===== src/rtl/uart_tx_arbiter.sv =====
// Round-robin, packet-locked arbiter that shares one UART transmitter among NUM_REQ byte sources.
// A granted source keeps the transmitter until it sends a byte flagged last.
module uart_tx_arbiter #(
    parameter int NUM_REQ      = 2,
    parameter int LOW_WAIT_MAX = 16
) (
    input  logic                 clk,
    input  logic                 rst_n,
    input  logic [NUM_REQ-1:0]   req_valid,
    input  logic [8*NUM_REQ-1:0] req_data,
    input  logic [NUM_REQ-1:0]   req_last,
    output logic [NUM_REQ-1:0]   req_ready,
    output logic [NUM_REQ-1:0]   grant,
    input  logic                 tx_ready,
    output logic [7:0]           tx_buff,
    output logic                 tx_start_trans,
    output logic                 busy
);
    localparam int IW = (NUM_REQ > 1) ? $clog2(NUM_REQ) : 1;
    localparam int CW = $clog2(LOW_WAIT_MAX);
    localparam logic [CW-1:0] LOW_LAST = CW'(LOW_WAIT_MAX - 1);
    localparam logic [IW-1:0] REQ_LAST = IW'(NUM_REQ - 1);

    typedef enum logic [1:0] {IDLE, WAIT_LOW, WAIT_HIGH} state_t;

    state_t               state, state_nxt;
    logic [7:0]           tx_buff_nxt;
    logic                 start_nxt;
    logic [NUM_REQ-1:0]   ready_nxt, grant_nxt;
    logic                 pkt_end, pkt_end_nxt;
    logic [IW-1:0]        rr_ptr, rr_nxt;
    logic [IW-1:0]        owner, owner_nxt;
    logic [CW-1:0]        low_cnt, low_nxt;
    logic [IW-1:0]        cand;
    logic                 cand_ok;

    // A locked owner is the only candidate; otherwise scan from rr_ptr, lowest offset wins.
    always_comb begin
        cand    = owner;
        cand_ok = 1'b0;
        if (grant != '0) begin
            cand_ok = req_valid[owner];
        end else begin
            for (int k = NUM_REQ - 1; k >= 0; k--) begin
                automatic int idx = int'(rr_ptr) + k;
                if (idx >= NUM_REQ) idx = idx - NUM_REQ;
                if (req_valid[idx]) begin
                    cand    = IW'(idx);
                    cand_ok = 1'b1;
                end
            end
        end
    end

    always_comb begin
        state_nxt   = state;
        tx_buff_nxt = tx_buff;
        start_nxt   = 1'b0;
        ready_nxt   = '0;
        grant_nxt   = grant;
        pkt_end_nxt = pkt_end;
        rr_nxt      = rr_ptr;
        owner_nxt   = owner;
        low_nxt     = low_cnt;
        case (state)
            IDLE: begin
                if (cand_ok && tx_ready) begin
                    tx_buff_nxt     = req_data[int'(cand)*8 +: 8];
                    start_nxt       = 1'b1;
                    ready_nxt[cand] = 1'b1;
                    grant_nxt       = '0;
                    grant_nxt[cand] = 1'b1;
                    owner_nxt       = cand;
                    pkt_end_nxt     = req_last[cand];
                    low_nxt         = '0;
                    state_nxt       = WAIT_LOW;
                end
            end
            WAIT_LOW: begin
                // Timeout guards against a transmitter that never acknowledges the start.
                if (!tx_ready || low_cnt == LOW_LAST) begin
                    low_nxt   = '0;
                    state_nxt = WAIT_HIGH;
                end else begin
                    low_nxt = low_cnt + 1'b1;
                end
            end
            WAIT_HIGH: begin
                if (tx_ready) begin
                    state_nxt = IDLE;
                    if (pkt_end) begin
                        grant_nxt = '0;
                        rr_nxt    = (owner == REQ_LAST) ? '0 : owner + 1'b1;
                    end
                end
            end
            default: state_nxt = IDLE;
        endcase
    end

    always_ff @(posedge clk or negedge rst_n) begin
        if (!rst_n) begin
            state          <= IDLE;
            tx_buff        <= '0;
            tx_start_trans <= 1'b0;
            req_ready      <= '0;
            grant          <= '0;
            pkt_end        <= 1'b0;
            rr_ptr         <= '0;
            owner          <= '0;
            low_cnt        <= '0;
        end else begin
            state          <= state_nxt;
            tx_buff        <= tx_buff_nxt;
            tx_start_trans <= start_nxt;
            req_ready      <= ready_nxt;
            grant          <= grant_nxt;
            pkt_end        <= pkt_end_nxt;
            rr_ptr         <= rr_nxt;
            owner          <= owner_nxt;
            low_cnt        <= low_nxt;
        end
    end

    assign busy = (state != IDLE);

endmodule


===== config.mk =====
export PLATFORM = ihp-sg13g2
export DESIGN_NAME = uart_tx_arbiter
export DESIGN_NICKNAME = d
export VERILOG_FILES = /design/src/rtl/uart_tx_arbiter.sv
export SDC_FILE = /design/constraint.sdc
export NUM_CORES = 1
export LEC_CHECK = 0
export BUFFER_PORTS_ARGS = -buffer_cell sg13g2_buf_4
export CORE_ASPECT_RATIO = 1.1
export CORE_MARGIN = 24
export CORE_UTILIZATION = 30
export DETAILED_ROUTE_END_ITERATION = 7
export GPL_ROUTABILITY_DRIVEN = 0
export GPL_TIMING_DRIVEN = 0
export HOLD_SLACK_MARGIN = 0.1
export RECOVER_POWER = 100
export SLEW_MARGIN = 20
export SYNTH_ARGS = -nofsm -noshare
export SYNTH_HDL_FRONTEND = slang
export SYNTH_SLANG_ARGS = --single-unit
export TNS_END_PERCENT = 10

===== constraint.sdc =====
create_clock -name clk -period 1 [get_ports clk]
set_input_delay 0.05 -clock clk [delete_from_list [all_inputs] [get_ports clk]]
set_output_delay 0.05 -clock clk [all_outputs]
set_load 0.02 [all_outputs]

; Yosys cells after proc, flatten, opt, wreduce, memory -nomap -nowiden
; Index checks and enable logic that the tools add are counted.
[word_totals]
register_bits = 22
in_bits = 23
out_inout_bits = 14
wordCells = 81
[op_classes]
addsub = 5
order_cmp = 7
eq_ne = 7
shifts = 1
n_mux = 38
n_reduce_logical = 14
[op_table]
columns = operator, count
row1 = two-way mux 32 bit, 4
row2 = less-than comparator 32 x 3 -> 1 bit (second input constant), 2
row3 = two-way mux 1 bit, 20
row4 = two-way mux 2 bit, 8
row5 = indexed part select 16 x 5 -> 8 bit, 1
row6 = two-way mux 4 bit, 2
row7 = != test 2 bit (second input constant), 4
row8 = one-hot mux 4 bit (2 select lines), 1
row9 = nonzero test 2 bit, 4
row10 = one-hot mux 2 bit (3 select lines), 1
row11 = AND reduction 3 bit, 2
row12 = adder 4 x 1 -> 4 bit (second input constant), 1
row13 = == test 4 bit (second input constant), 1
row14 = less-than comparator 1 x 2 -> 1 bit (second input constant), 2
row15 = one-hot mux 2 bit (2 select lines), 1
row16 = AND reduction 2 bit, 2
row17 = AND reduction 4 bit, 1
row18 = subtractor 1 x 2 -> 3 bit (second input constant), 1
row19 = subtractor 2 x 2 -> 3 bit (second input constant), 1
row20 = adder 1 x 1 -> 2 bit (second input constant), 1
row21 = == test 2 x 1 -> 1 bit (second input constant), 1
row22 = == test 2 bit (second input constant), 1
row23 = greater-or-equal comparator 1 x 2 -> 1 bit (second input constant), 1
row24 = greater-or-equal comparator 2 bit (second input constant), 1
row25 = other kinds (7), 8

; Depth between registers and ports, before layout
; Gate-level depths: netlist (run 1).
[logic_depth]
ltp_word = 16
mapped_depth = 6
mapped_depth_nobuf = 4

; Worst setup path before layout (run 1)
; No wires, ideal clock.
[synth_timing]
kind = register to register
startpoint = register grant[0]
endpoint = register tx_buff[0]
setup_ps = 138
t_arrival_ps = 805
required_time_ps = 862
path_slack_ps = 56
path_stages_with_launch = 7
n_path_buf = 2
synth_period_minus_slack_ps = 944
path_cell_list = dfrbpq_1 nor2_2 nor2_2 or3_1 buf_4 buf_8 a221oi_1
[synth_via]
elab_chain_len = 4
word_cells_on_any_way = 6
classes_between = shift (1) / mux (2) / reduce/logical (3)
[synth_lines]
columns = item, line_no
row1 = "start, declared", 13  ; output logic [NUM_REQ-1:0] grant,
row2 = "start signal, assigned", 117  ; grant <= grant_nxt;
row3 = nonzero test 2 bit (*), 41  ; if (grant != '0) begin
row4 = "parallel branches: the longest is 3 deep, another holds indexed part select 16 x 5 -> 8 bit", -
row5 = "end signal, assigned", 114  ; tx_buff <= tx_buff_nxt;
row6 = "end, declared", 15  ; output logic [7:0] tx_buff,
; Every way passes the cells marked *.
; A chain may end at the register's enable or synchronous reset.

; Final worst setup path (run 1)
[layout_timing]
startpoint = register owner
endpoint = register tx_buff[0]
[layout_via]
elab_chain_len = 5
word_cells_on_any_way = 9
classes_between = shift (1) / mux (6) / reduce/logical (2)
[layout_lines]
columns = item, line_no
row1 = "start, declared", 32  ; logic [IW-1:0] owner, owner_nxt;
row2 = "start signal, assigned", 120  ; owner <= owner_nxt;
row3 = "parallel branches: the longest is 5 deep, another holds indexed part select 16 x 5 -> 8 bit", -
; Parallel ways; which one is timed is not known. The select of a mux whose other input is x is not followed.

==> impl_results.md, run 1 <==
* CTS Buf Count at 5
* Syn Nets at 160
* Reg area at 1090 µm²
* Routed wire length at 5800 µm
* Antenna Cells at 0
* Seq/Total Area, Yosys at 0.478
* Vias per inst at 6.30
* Worst-margin pin slew at 246 ps
* GRT overflow at 0
* WS Path Type: reg2reg
* Core area at 7180 µm²
* Pwr dens at 1330 nW/µm²
* Hpwl dp at 4270 µm
* Post-place setup slack at -271 ps
* Synth top area share at 0.478
* Final Power at 0.00427 W
* Max-fanout violation count at 0
* DR WL/cell at 28.7 µm
* Iteration-0 DRC Markers at 122
* Synthesized instance count at 137
* TAP cells at 0
* Synth cell types at 25
* Failing checks: setup timing
* Synth cell count leaders: dfrbpq_1, nor4_1, inv_1
* Height of the chip at 139 µm
* Clock Sink Count at 22
* Clock Latency Late Sink at about 190 ps
* Io pins at 37
* Metal4 wire length at 196 µm
* Status: finished, violations left
* DIE AREA at 18,200 µm²
* FP Rows at 23
* Initial antenna violation count at 0
* Final core occ at 0.446
* Htree depth at 2
* Area grow syn2layout at 42.1%
* Drt drc at 0
* Worst Setup Slack, final at -59.8 ps
* Fin. max-slew vios at 0
* #FFs+latches synth at 22
* Routed wl Metal3 at 2130 µm
* Worst hold path class: in2reg
* Slew HR at 0.902
* Hold slack at 113 ps
* RSZ-0062 raised after global routing: yes
* Root Buffer: buf_4
* Synth Flop Type: dfrbpq_1
* Crit Path Max Fanout at 7
* Multi-input logic area at 1040 µm²
* Crit end category: flip-flop
* Minimum clock period at roughly 1100 ps
* CP Data Required Time at 1050 ps
* Synthesized area at 2260 µm²
* Leak at 267 nW
* Starting density of the core at 0.314
* Total of max-cap violations at 0
* Period utilization at 1.06
* Synth warn at 1
* Port Buffer Count at 36
* Post-Syn Area per Cell at 16.5 µm²
* Top-count cell post-synth: dfrbpq_1
* Fillers at between 400 and 500
* Peak supply drop at 0.00873 V
* Final ANT Viol Nets at 0
* Highest clock rate at 944 MHz
* Fraction of layout cells with a size suffix above 1 at 0.267
* Clk buf depth at 2
* Reg clk slew, reported paths at 40 ps
* Vias at 1,273
* First-pass GRT wire length at about 9100 µm
* Hold Fails Final Rpt at 0
* Critical Path Start Type: flip-flop
* Worst EP arrival at 1110 ps
* DRT Pass-1 Iters at 4
* Vias in the first global route at 1,352
* CTS tree: built
* # setup viols final at 14
* Max Clock Skew at 3.83 ps
* Net count, final at approximately 230
* Largest net degree at the start of global routing at 9
* Ranking of synthesized cells by area: dfrbpq_1, nor4_1, or3_1
* GRT Overall Usage at 0.0452
* Metal2 WL at approximately 3400 µm
* Die Span X at 131 µm
* Yosys top cell by area: dfrbpq_1
-- worst paths after layout --
| check | end | cells past startpoint | slack [ps] | from |
|---|---|---|---|---|
| min | tx_buff[2] | 3 | 110 | req_data[10] |
| max in group asynchronous | req_ready[1] | 3 | 390 | rst_n |
| min in group asynchronous | rr_ptr | 2 | 290 | rst_n |
| min reg2reg | rr_ptr | 2 | 310 | rr_ptr |
| max | tx_buff[0] | 7 | -60 | owner |
| max reg2reg | tx_buff[0] | 7 | -60 | owner |
-- layout by cell type, fill, tap and decap left out, types with 5 or more instances in the layout --
cell / synthesis / layout
a221oi_1: 9 / 9
dfrbpq_1: 22 / 18
buf_2: 3 / 5
mux2_1: 6 / 6
nor4_1: 18 / 15
nor2_1: 8 / 7
buf_1: 7 / 30
o21ai_1: 7 / 7
or3_1: 11 / 11
buf_4: 1 / 30
inv_1: 12 / 14
nand2_1: 5 / 5
-- sequential cells by signal, summed over array words and instances (netlist names) --
name,flops
rr_ptr,1
owner,1
tx_buff,8
grant,2
state,2
req_ready,2
low_cnt,4
tx_start_trans,1
pkt_end,1
-- routing by layer --
metal | GRT usage | share of wire | vias up
Metal5 | 0 | 0.0038 | -
Metal4 | 0 | 0.034 | 3
Metal3 | 0.0637 | 0.37 | 35
Metal2 | 0.125 | 0.59 | 591
Metal1 | - | - | 644
-- critical path, cell delays in order, from the launching register on --
cell and delay [ps]:
dfrbpq_2 190, mux2_1 140, nor2_2 50, or3_1 160, buf_8 90, buf_16 70, buf_16 70, a221oi_1 140
-- through the flow --
stage / setup TNS [ps] / instances / cell area, µm²
after global placement: -237 / 173 / 2780
after global routing: -1450 / 202 / 3200
after floorplan: 0 / 137 / 2260
final: -455 / 202 / 3200
after detailed placement: -2780 / 188 / 2890
after CTS: -538 / 200 / 3210
-- final cells by class --
type | count | area share
buffer | 12 | 0.0572
multi-input combinational | 91 | 0.324
clock inverter | 2 | 0.00340
timing repair buffer | 58 | 0.234
clock buffer | 5 | 0.0227
sequential | 22 | 0.339
inverter | 12 | 0.0204
-- kinds of logic after synthesis --
group / count (synthesis) / synth area share
multiplexers: 6 / 0.0483
buffers and inverters: 24 / 0.0805
flip-flops: 22 / 0.478
AO/OA/AOI/OAI: 23 / 0.116
AND/OR/NAND/NOR: 62 / 0.278
-- where the power goes --
part,total (W),switching (W),internal (W)
clock network,0.000391,0.000201,0.000190
logic,0.00205,0.000962,0.00109
registers,0.00182,0.000142,0.00168
total,0.00427,0.00130,0.00296
-- timing repair --
item,CTS,global route
pin swaps,7,8
hold endpoints to repair,2,0
hold buffers,1,0
setup endpoints to repair,18,18
resized for setup,28,7
setup buffers,4,2
Power figures use the tool's default switching activity.
==> inputs of run 2 (changes only) <==
--- a/config.mk
+++ b/config.mk
@@ -5,15 +5,14 @@
 export SDC_FILE = /design/constraint.sdc
 export NUM_CORES = 1
 export LEC_CHECK = 0
-export BUFFER_PORTS_ARGS = -buffer_cell sg13g2_buf_4
 export CORE_ASPECT_RATIO = 1.1
 export CORE_MARGIN = 24
 export CORE_UTILIZATION = 30
 export DETAILED_ROUTE_END_ITERATION = 7
+export DONT_BUFFER_PORTS = 1
 export GPL_ROUTABILITY_DRIVEN = 0
 export GPL_TIMING_DRIVEN = 0
-export HOLD_SLACK_MARGIN = 0.1
-export RECOVER_POWER = 100
+export RECOVER_POWER = 50
 export SLEW_MARGIN = 20
 export SYNTH_ARGS = -nofsm -noshare
 export SYNTH_HDL_FRONTEND = slang
==> run 2 against run 1 <==
Effect of this change: the flow still finishes with violations (setup timing); sequential power up 9%; flip-flop and latch count unchanged; wire length fell by 2.7%; clock power is essentially flat; largest cell class unchanged; setup slack worse by 23 ps; cell count is 18% lower; clock skew barely moved; critical path depth did not move; fmax shrank 2.2%; combinational power is 26% lower; final area down 14%.
==> impl_results.md, run 2 (synthesized netlist as in run 1, its figures left out) <==
* Status: finished, violations left
* Failing checks: setup timing
* Top flop regs: tx_buff x8, low_cnt x4
* Final core occ at 0.382 (-0.0642)
* Fraction of layout cells with a size suffix above 1 at 0.229 (-0.0384)
* Die Span X at 131 µm (unchanged)
* FP Rows at 23 (unchanged)
* Peak supply drop at 0.00625 V (-28%)
* Crit Path Max Fanout at 7 (unchanged)
* Reg2Reg Setup Slack at -80 ps (-20 ps)
* Htree depth at 2 (unchanged)
* Pwr dens at 1420 nW/µm² (+6.7%)
* Post-place setup slack at -315 ps (-44.0 ps)
* Vias at 1,176 (-7.6%)
* Drt drc at 0 (unchanged)
* Clock Power Share at 0.100 (+0.008)
* Biggest register: tx_buff
* Routed wl Metal3 at 2010 µm (-6.0%)
* First-pass GRT wire length at 8630 µm (-5.0%)
* Height of the chip at 139 µm (unchanged)
* Largest net degree at the start of global routing at 23 (+14)
* Clock Latency Late Sink at 190 ps (about the same)
* Switching share of power at 0.323 (+0.0170)
* Hpwl dp at 3940 µm (-7.9%)
* Vias in the first global route at 1,145 (-15%)
* GRT Overall Usage at 0.0433 (-0.00192)
* Worst hold path class: in2reg
* Top Metal Used: Metal4
* Leak at 291 nW (+9.1%)
* WS Path Type: reg2reg
* Worst-margin pin slew at 269 ps (+22.8 ps)
* Routed wire length at 5640 µm (-2.7%)
* Psw at 0.00126 W (-3.5%)
* Reg clk slew, reported paths at 40 ps (about the same)
* Metal2 WL at 3160 µm (-8.5%)
* Worst Setup Slack, final at -83.2 ps (-23.4 ps)
* Worst EP arrival at 1130 ps (+20 ps)
* Crit end category: flip-flop
* Highest clock rate at 923 MHz (-2.2%)
* Clock Sink Count at 22 (unchanged)
* Total of max-cap violations at 0 (unchanged)
* Hold Fails Final Rpt at 0 (unchanged)
* Metal4 wire length at 480 µm (+140%)
* Antenna Cells at 0 (unchanged)
* CTS tree: built
* Fin. max-slew vios at 0 (unchanged)
* Final ANT Viol Nets at 0 (unchanged)
* TAP cells at 0 (unchanged)
* DIE AREA at 18,200 µm² (unchanged)
* GRT overflow at 0 (unchanged)
* Clk buf depth at 2 (unchanged)
* Slew HR at 0.893 (-0.00911)
* Port Buffer Count at 0 (-100%)
* Finished Cell Area at 2740 µm² (-14%)
* CTS Buf Count at 5 (unchanged)
* Sequential Power Share at 0.511 (+0.083)
* DR WL/cell at 34.0 µm (+18%)
* Area grow syn2layout at 21.6%
* Commonest non-fill, non-tap cell in the layout: dfrbpq_1
* RSZ-0062 raised after global routing: yes
* # setup viols final at 15 (+1)
* Final cell count without fillers at 166 (-18%)
* Period utilization at 1.08 (+0.0234)
* Max Clock Skew at 4.02 ps (+0.190 ps)
* Core area at 7180 µm² (unchanged)
* Vias per inst at 7.08 (+12%)
* Initial antenna violation count at 0 (unchanged)
* Io pins at 37 (unchanged)
* Max reg flops at 8 (unchanged)
* DRT Pass-1 Iters at 4 (unchanged)
* Most frequent cells in the layout: dfrbpq_1, inv_1, buf_1
* Net count, final at 189 (-16%)
* Starting density of the core at 0.314 (unchanged)
* Max-fanout violation count at 0 (unchanged)
* Root Buffer: buf_4
* CP Data Required Time at 1050 ps (about the same)
* Critical Path Start Type: flip-flop
* Placed cell area at 2340 µm² (-19%)
* Placed cells at 148 (-21%)
* Minimum clock period at 1080 ps (+23.4 ps)
* Iteration-0 DRC Markers at 68 (-44%)
* Combinational fraction of design power at 0.389 (-0.091)
* P_int at 0.00264 W (-11%)
[run 2: worst paths after layout]
| kind | end | start | cells past startpoint |
|---|---|---|---|
| min reg2reg | rr_ptr | rr_ptr | 2 |
| max in group asynchronous | tx_buff[3] | rst_n | 3 |
| max reg2reg | tx_buff[4] | grant[1] | 7 |
| min | state[1] | tx_ready | 2 |
| max | tx_buff[4] | grant[1] | 7 |
| min in group asynchronous | state[1] | rst_n | 1 |
[run 2: power groups by stage]
stage                     Clock, W  Sequential, W  Combinational (W)
after floorplan                  0        0.00193           0.000827
after global placement           0        0.00201           0.000980
after detailed placement         0        0.00202            0.00111
after CTS                 0.000399        0.00200            0.00147
after global routing      0.000441        0.00203            0.00167
final                     0.000390        0.00199            0.00152
[run 2: area by class of cell]
cell class / instances / area [µm²]
plain buffers: 12 / 154
inverters: 12 / 65.3
repair buffers: 22 / 278
clock inverters: 2 / 10.9
flip-flops and latches: 22 / 1090
multi-input cells: 91 / 1080
fillers: 455 / 4430
clock buffers: 5 / 72.6
[run 2: per-layer routing]
| metal | global-route usage | up-vias |
|---|---|---|
| Metal4 | 0 | 0 |
| Metal1 | - | 575 |
| Metal2 | 0.124 | 533 |
| Metal5 | 0 | - |
| Metal3 | 0.0577 | 68 |
[run 2: critical path, stage by stage (launching register included)]
cell,delay [ps]
dfrbpq_2,230
nor2_2,100
nor2_2,60
or3_1,180
buf_8,90
buf_16,70
buf_16,70
a221oi_1,140
[run 2: metrics by stage]
step | TNS (ps) | hold WS (ps) | total power, W
2_1_floorplan | 0 | 147 | 0.00276
3_3_place_gp | -398 | 160 | 0.00299
3_5_place_dp | -2910 | 159 | 0.00313
4_1_cts | -841 | 6.26 | 0.00388
5_1_grt | -1950 | 4.25 | 0.00414
6_report | -876 | 13.0 | 0.00390
[run 2: repair_timing]
| action | in CTS | in global routing |
|---|---|---|
| endpoints found under the setup margin | 16 | 31 |
| pin swaps | 12 | 6 |
| gates resized for setup | 31 | 6 |
| hold buffers | 2 | 0 |
| hold endpoints to repair | 23 | 0 |
| setup buffers | 6 | 0 |
==> inputs of run 3 (changes only) <==
==> constraint.sdc (replaced) <==
create_clock -name clk -period 1 [get_ports clk]
set_input_delay 0.05 -clock clk [delete_from_list [all_inputs] [get_ports clk]]
set_output_delay 0.05 -clock clk [all_outputs]
set_load 0.05 [all_outputs]
==> run 3 against run 2 <==
Effect of this change: the run still ends with setup timing unresolved; critical path depth unchanged; clock skew increased by 7.5 ps; first-iteration DRC count decreased by 29%; setup slack got worse by 16 ps; flip-flop and latch count unchanged; register-to-register slack got worse by 20 ps; clock power increased by 5.4%; count of clock-buffer cells in the layout increased by 1; via count increased by 0.34%; utilization increased by 0.53 points; largest cell class is now multi-input combinational cells.
==> impl_results.md, run 3 (synthesized netlist as in run 1, its figures left out) <==
* Critical path's largest stage delay at 260 ps (+30 ps)
* GRT overflow at 0 (unchanged)
* Fraction of layout cells with a size suffix above 1 at 0.211 (-0.0181)
* Pwr dens at 1530 nW/µm² (+7.4%)
* Vias in the first global route at 1,128 (-1.5%)
* Critical-path cell list: nor2_2, nor2_2, or3_1, buf_8, buf_16, buf_16, a221oi_1
* Height of the chip at 139 µm (unchanged)
* Final Power at 0.00424 W (+8.9%)
* Highest clock rate at 910 MHz (-1.4%)
* Vias per inst at 7.11 (+0.34%)
* Failing checks: setup timing
* Port Buffer Count at 0 (unchanged)
* Core area at 7180 µm² (unchanged)
* Die Span X at 131 µm (unchanged)
* Top flop regs: tx_buff x8, low_cnt x4
* Io pins at 37 (unchanged)
* Hold path cells at 2 (unchanged)
* DR WL/cell at 33.3 µm (-1.9%)
* Slew HR at 0.893 (about the same)
* Reg clk slew, reported paths at 40 ps (about the same)
* Drt drc at 0 (unchanged)
* Biggest register: tx_buff
* Worst hold path class: in2reg
* CTS tree: built
* Period utilization at 1.10 (+0.0157)
* Max reg flops at 8 (unchanged)
* Hold Fails Final Rpt at 0 (unchanged)
* Starting density of the core at 0.314 (unchanged)
* DRT Pass-1 Iters at 4 (unchanged)
* GRT Overall Usage at 0.0407 (-0.00257)
* WS Path Type: reg2reg
* Status: finished, violations left
* RSZ-0062 raised after global routing: yes
* Commonest non-fill, non-tap cell in the layout: dfrbpq_1
* Reg area at 1090 µm² (-0.17%)
* Initial antenna violation count at 0 (unchanged)
* TAP cells at 0 (unchanged)
* Root Buffer: buf_4
* Clk buf depth at 2 (unchanged)
* Final TNS setup at -1110 ps (-231 ps)
* Net count, final at 188 (-0.53%)
* Worst Setup Slack, final at -98.9 ps (-15.7 ps)
* First-pass GRT wire length at 8040 µm (-6.9%)
* Multi-input logic area at 1090 µm² (+1.7%)
* Most frequent cells in the layout: dfrbpq_1, buf_1, inv_1
* Antenna Cells at 0 (unchanged)
* Iteration-0 DRC Markers at 48 (-29%)
* Clock Latency Late Sink at 200 ps (about the same)
* Worst EP arrival at 1150 ps (+20 ps)
* Fin. max-slew vios at 0 (unchanged)
* Htree depth at 2 (unchanged)
* Worst setup path startpoint: grant[1]
* Fillers at 461 (+1.3%)
* Final ANT Viol Nets at 0 (unchanged)
* Total of max-cap violations at 0 (unchanged)
* CTS Buf Count at 5 (unchanged)
* Clock Sink Count at 22 (unchanged)
* Leak at 288 nW (-1.2%)
* CP max stage cell: dfrbpq_2
* Critical Path Start Type: flip-flop
* Reg2reg path depth at 7 (unchanged)
* Crit end category: flip-flop
* # setup viols final at 15 (unchanged)
* Area grow syn2layout at 23.3%
* DIE AREA at 18,200 µm² (unchanged)
* Minimum clock period at 1100 ps (+15.7 ps)
* Largest net degree at the start of global routing at 23 (unchanged)
* Max Clock Skew at 11.5 ps (+7.52 ps)
* Peak supply drop at 0.00673 V (+7.7%)
* Routed wire length at 5530 µm (-1.9%)
* FP Rows at 23 (unchanged)
* CP Data Required Time at 1050 ps (about the same)
* Hold Startpoint: tx_ready
* Hpwl dp at 4010 µm (+1.9%)
* Crit Path Max Fanout at 7 (unchanged)
* Worst-margin pin slew at 267 ps (-2.00 ps)
* RR Startpoint: grant[1]
* Max-fanout violation count at 0 (unchanged)
* Vias at 1,180 (+0.34%)
[run 3: cell types whose count changed in the layout (fill, tap and decap cells not counted)]
| cell | delta |
|---|---|
| buf_1 | +3 |
| buf_2 | -3 |
| buf_4 | -3 |
| buf_8 | +3 |
| nor4_1 | -2 |
| nor4_2 | +2 |
| dfrbpq_1 | +1 |
| dfrbpq_2 | -1 |
| nor2_1 | +1 |
| nor2_2 | -1 |
[run 3: path summary, 6_finish.rpt]
| kind | end | slack, ps |
|---|---|---|
| max reg2reg | tx_buff[2] | -100 |
| min reg2reg | rr_ptr | 300 |
| max in group asynchronous | grant[0] | 170 |
| min | state[1] | 20 |
| max | tx_buff[2] | -100 |
| min in group asynchronous | tx_start_trans | 500 |
[run 3: cell type report]
class,instances,area share
multi-input combinational,91,0.393
sequential,22,0.390
timing repair buffer,21,0.102
buffer,12,0.0581
clock buffer,6,0.0287
inverter,12,0.0235
clock inverter,2,0.00391
[run 3: routing by layer]
metal | wire length (µm) | track usage
Metal5 | 10 | 0
Metal4 | 367 | 0.00554
Metal3 | 2180 | 0.0575
Metal2 | 2980 | 0.106
[run 3: timing repair]
item                       4_1_cts  5_1_grt
hold endpoints to repair        23        0
setup buffers                    4        0
resized for setup               31        5
pin swaps                       10        3
hold buffers                     2        0
setup endpoints to repair       15       17
[run 3: where the power goes]
part           switching (W)  internal, W
combinational       0.000791     0.000812
sequential          0.000544      0.00169
clock               0.000209     0.000202
[run 3: per-stage QoR]
step	setup WS, ps	utilization	cells	area (µm²)	hold WS [ps]
after floorplan	28.8	-	137	2260	147
after global placement	-89.7	0.315	137	2260	161
after detailed placement	-358	0.326	148	2340	160
after CTS	-110	0.380	162	2730	14.8
after global routing	-197	0.388	166	2780	10.1
final	-98.9	0.388	166	2780	17.0
[run 3: critical path, delay by kind of cell, from the launching register on]
kind | cells | cell delay (ps)
AOI/OAI and AO/OA | 1 | 120
DFF | 1 | 260
and+or+nand+nor | 3 | 350
buffers and inverters | 3 | 230
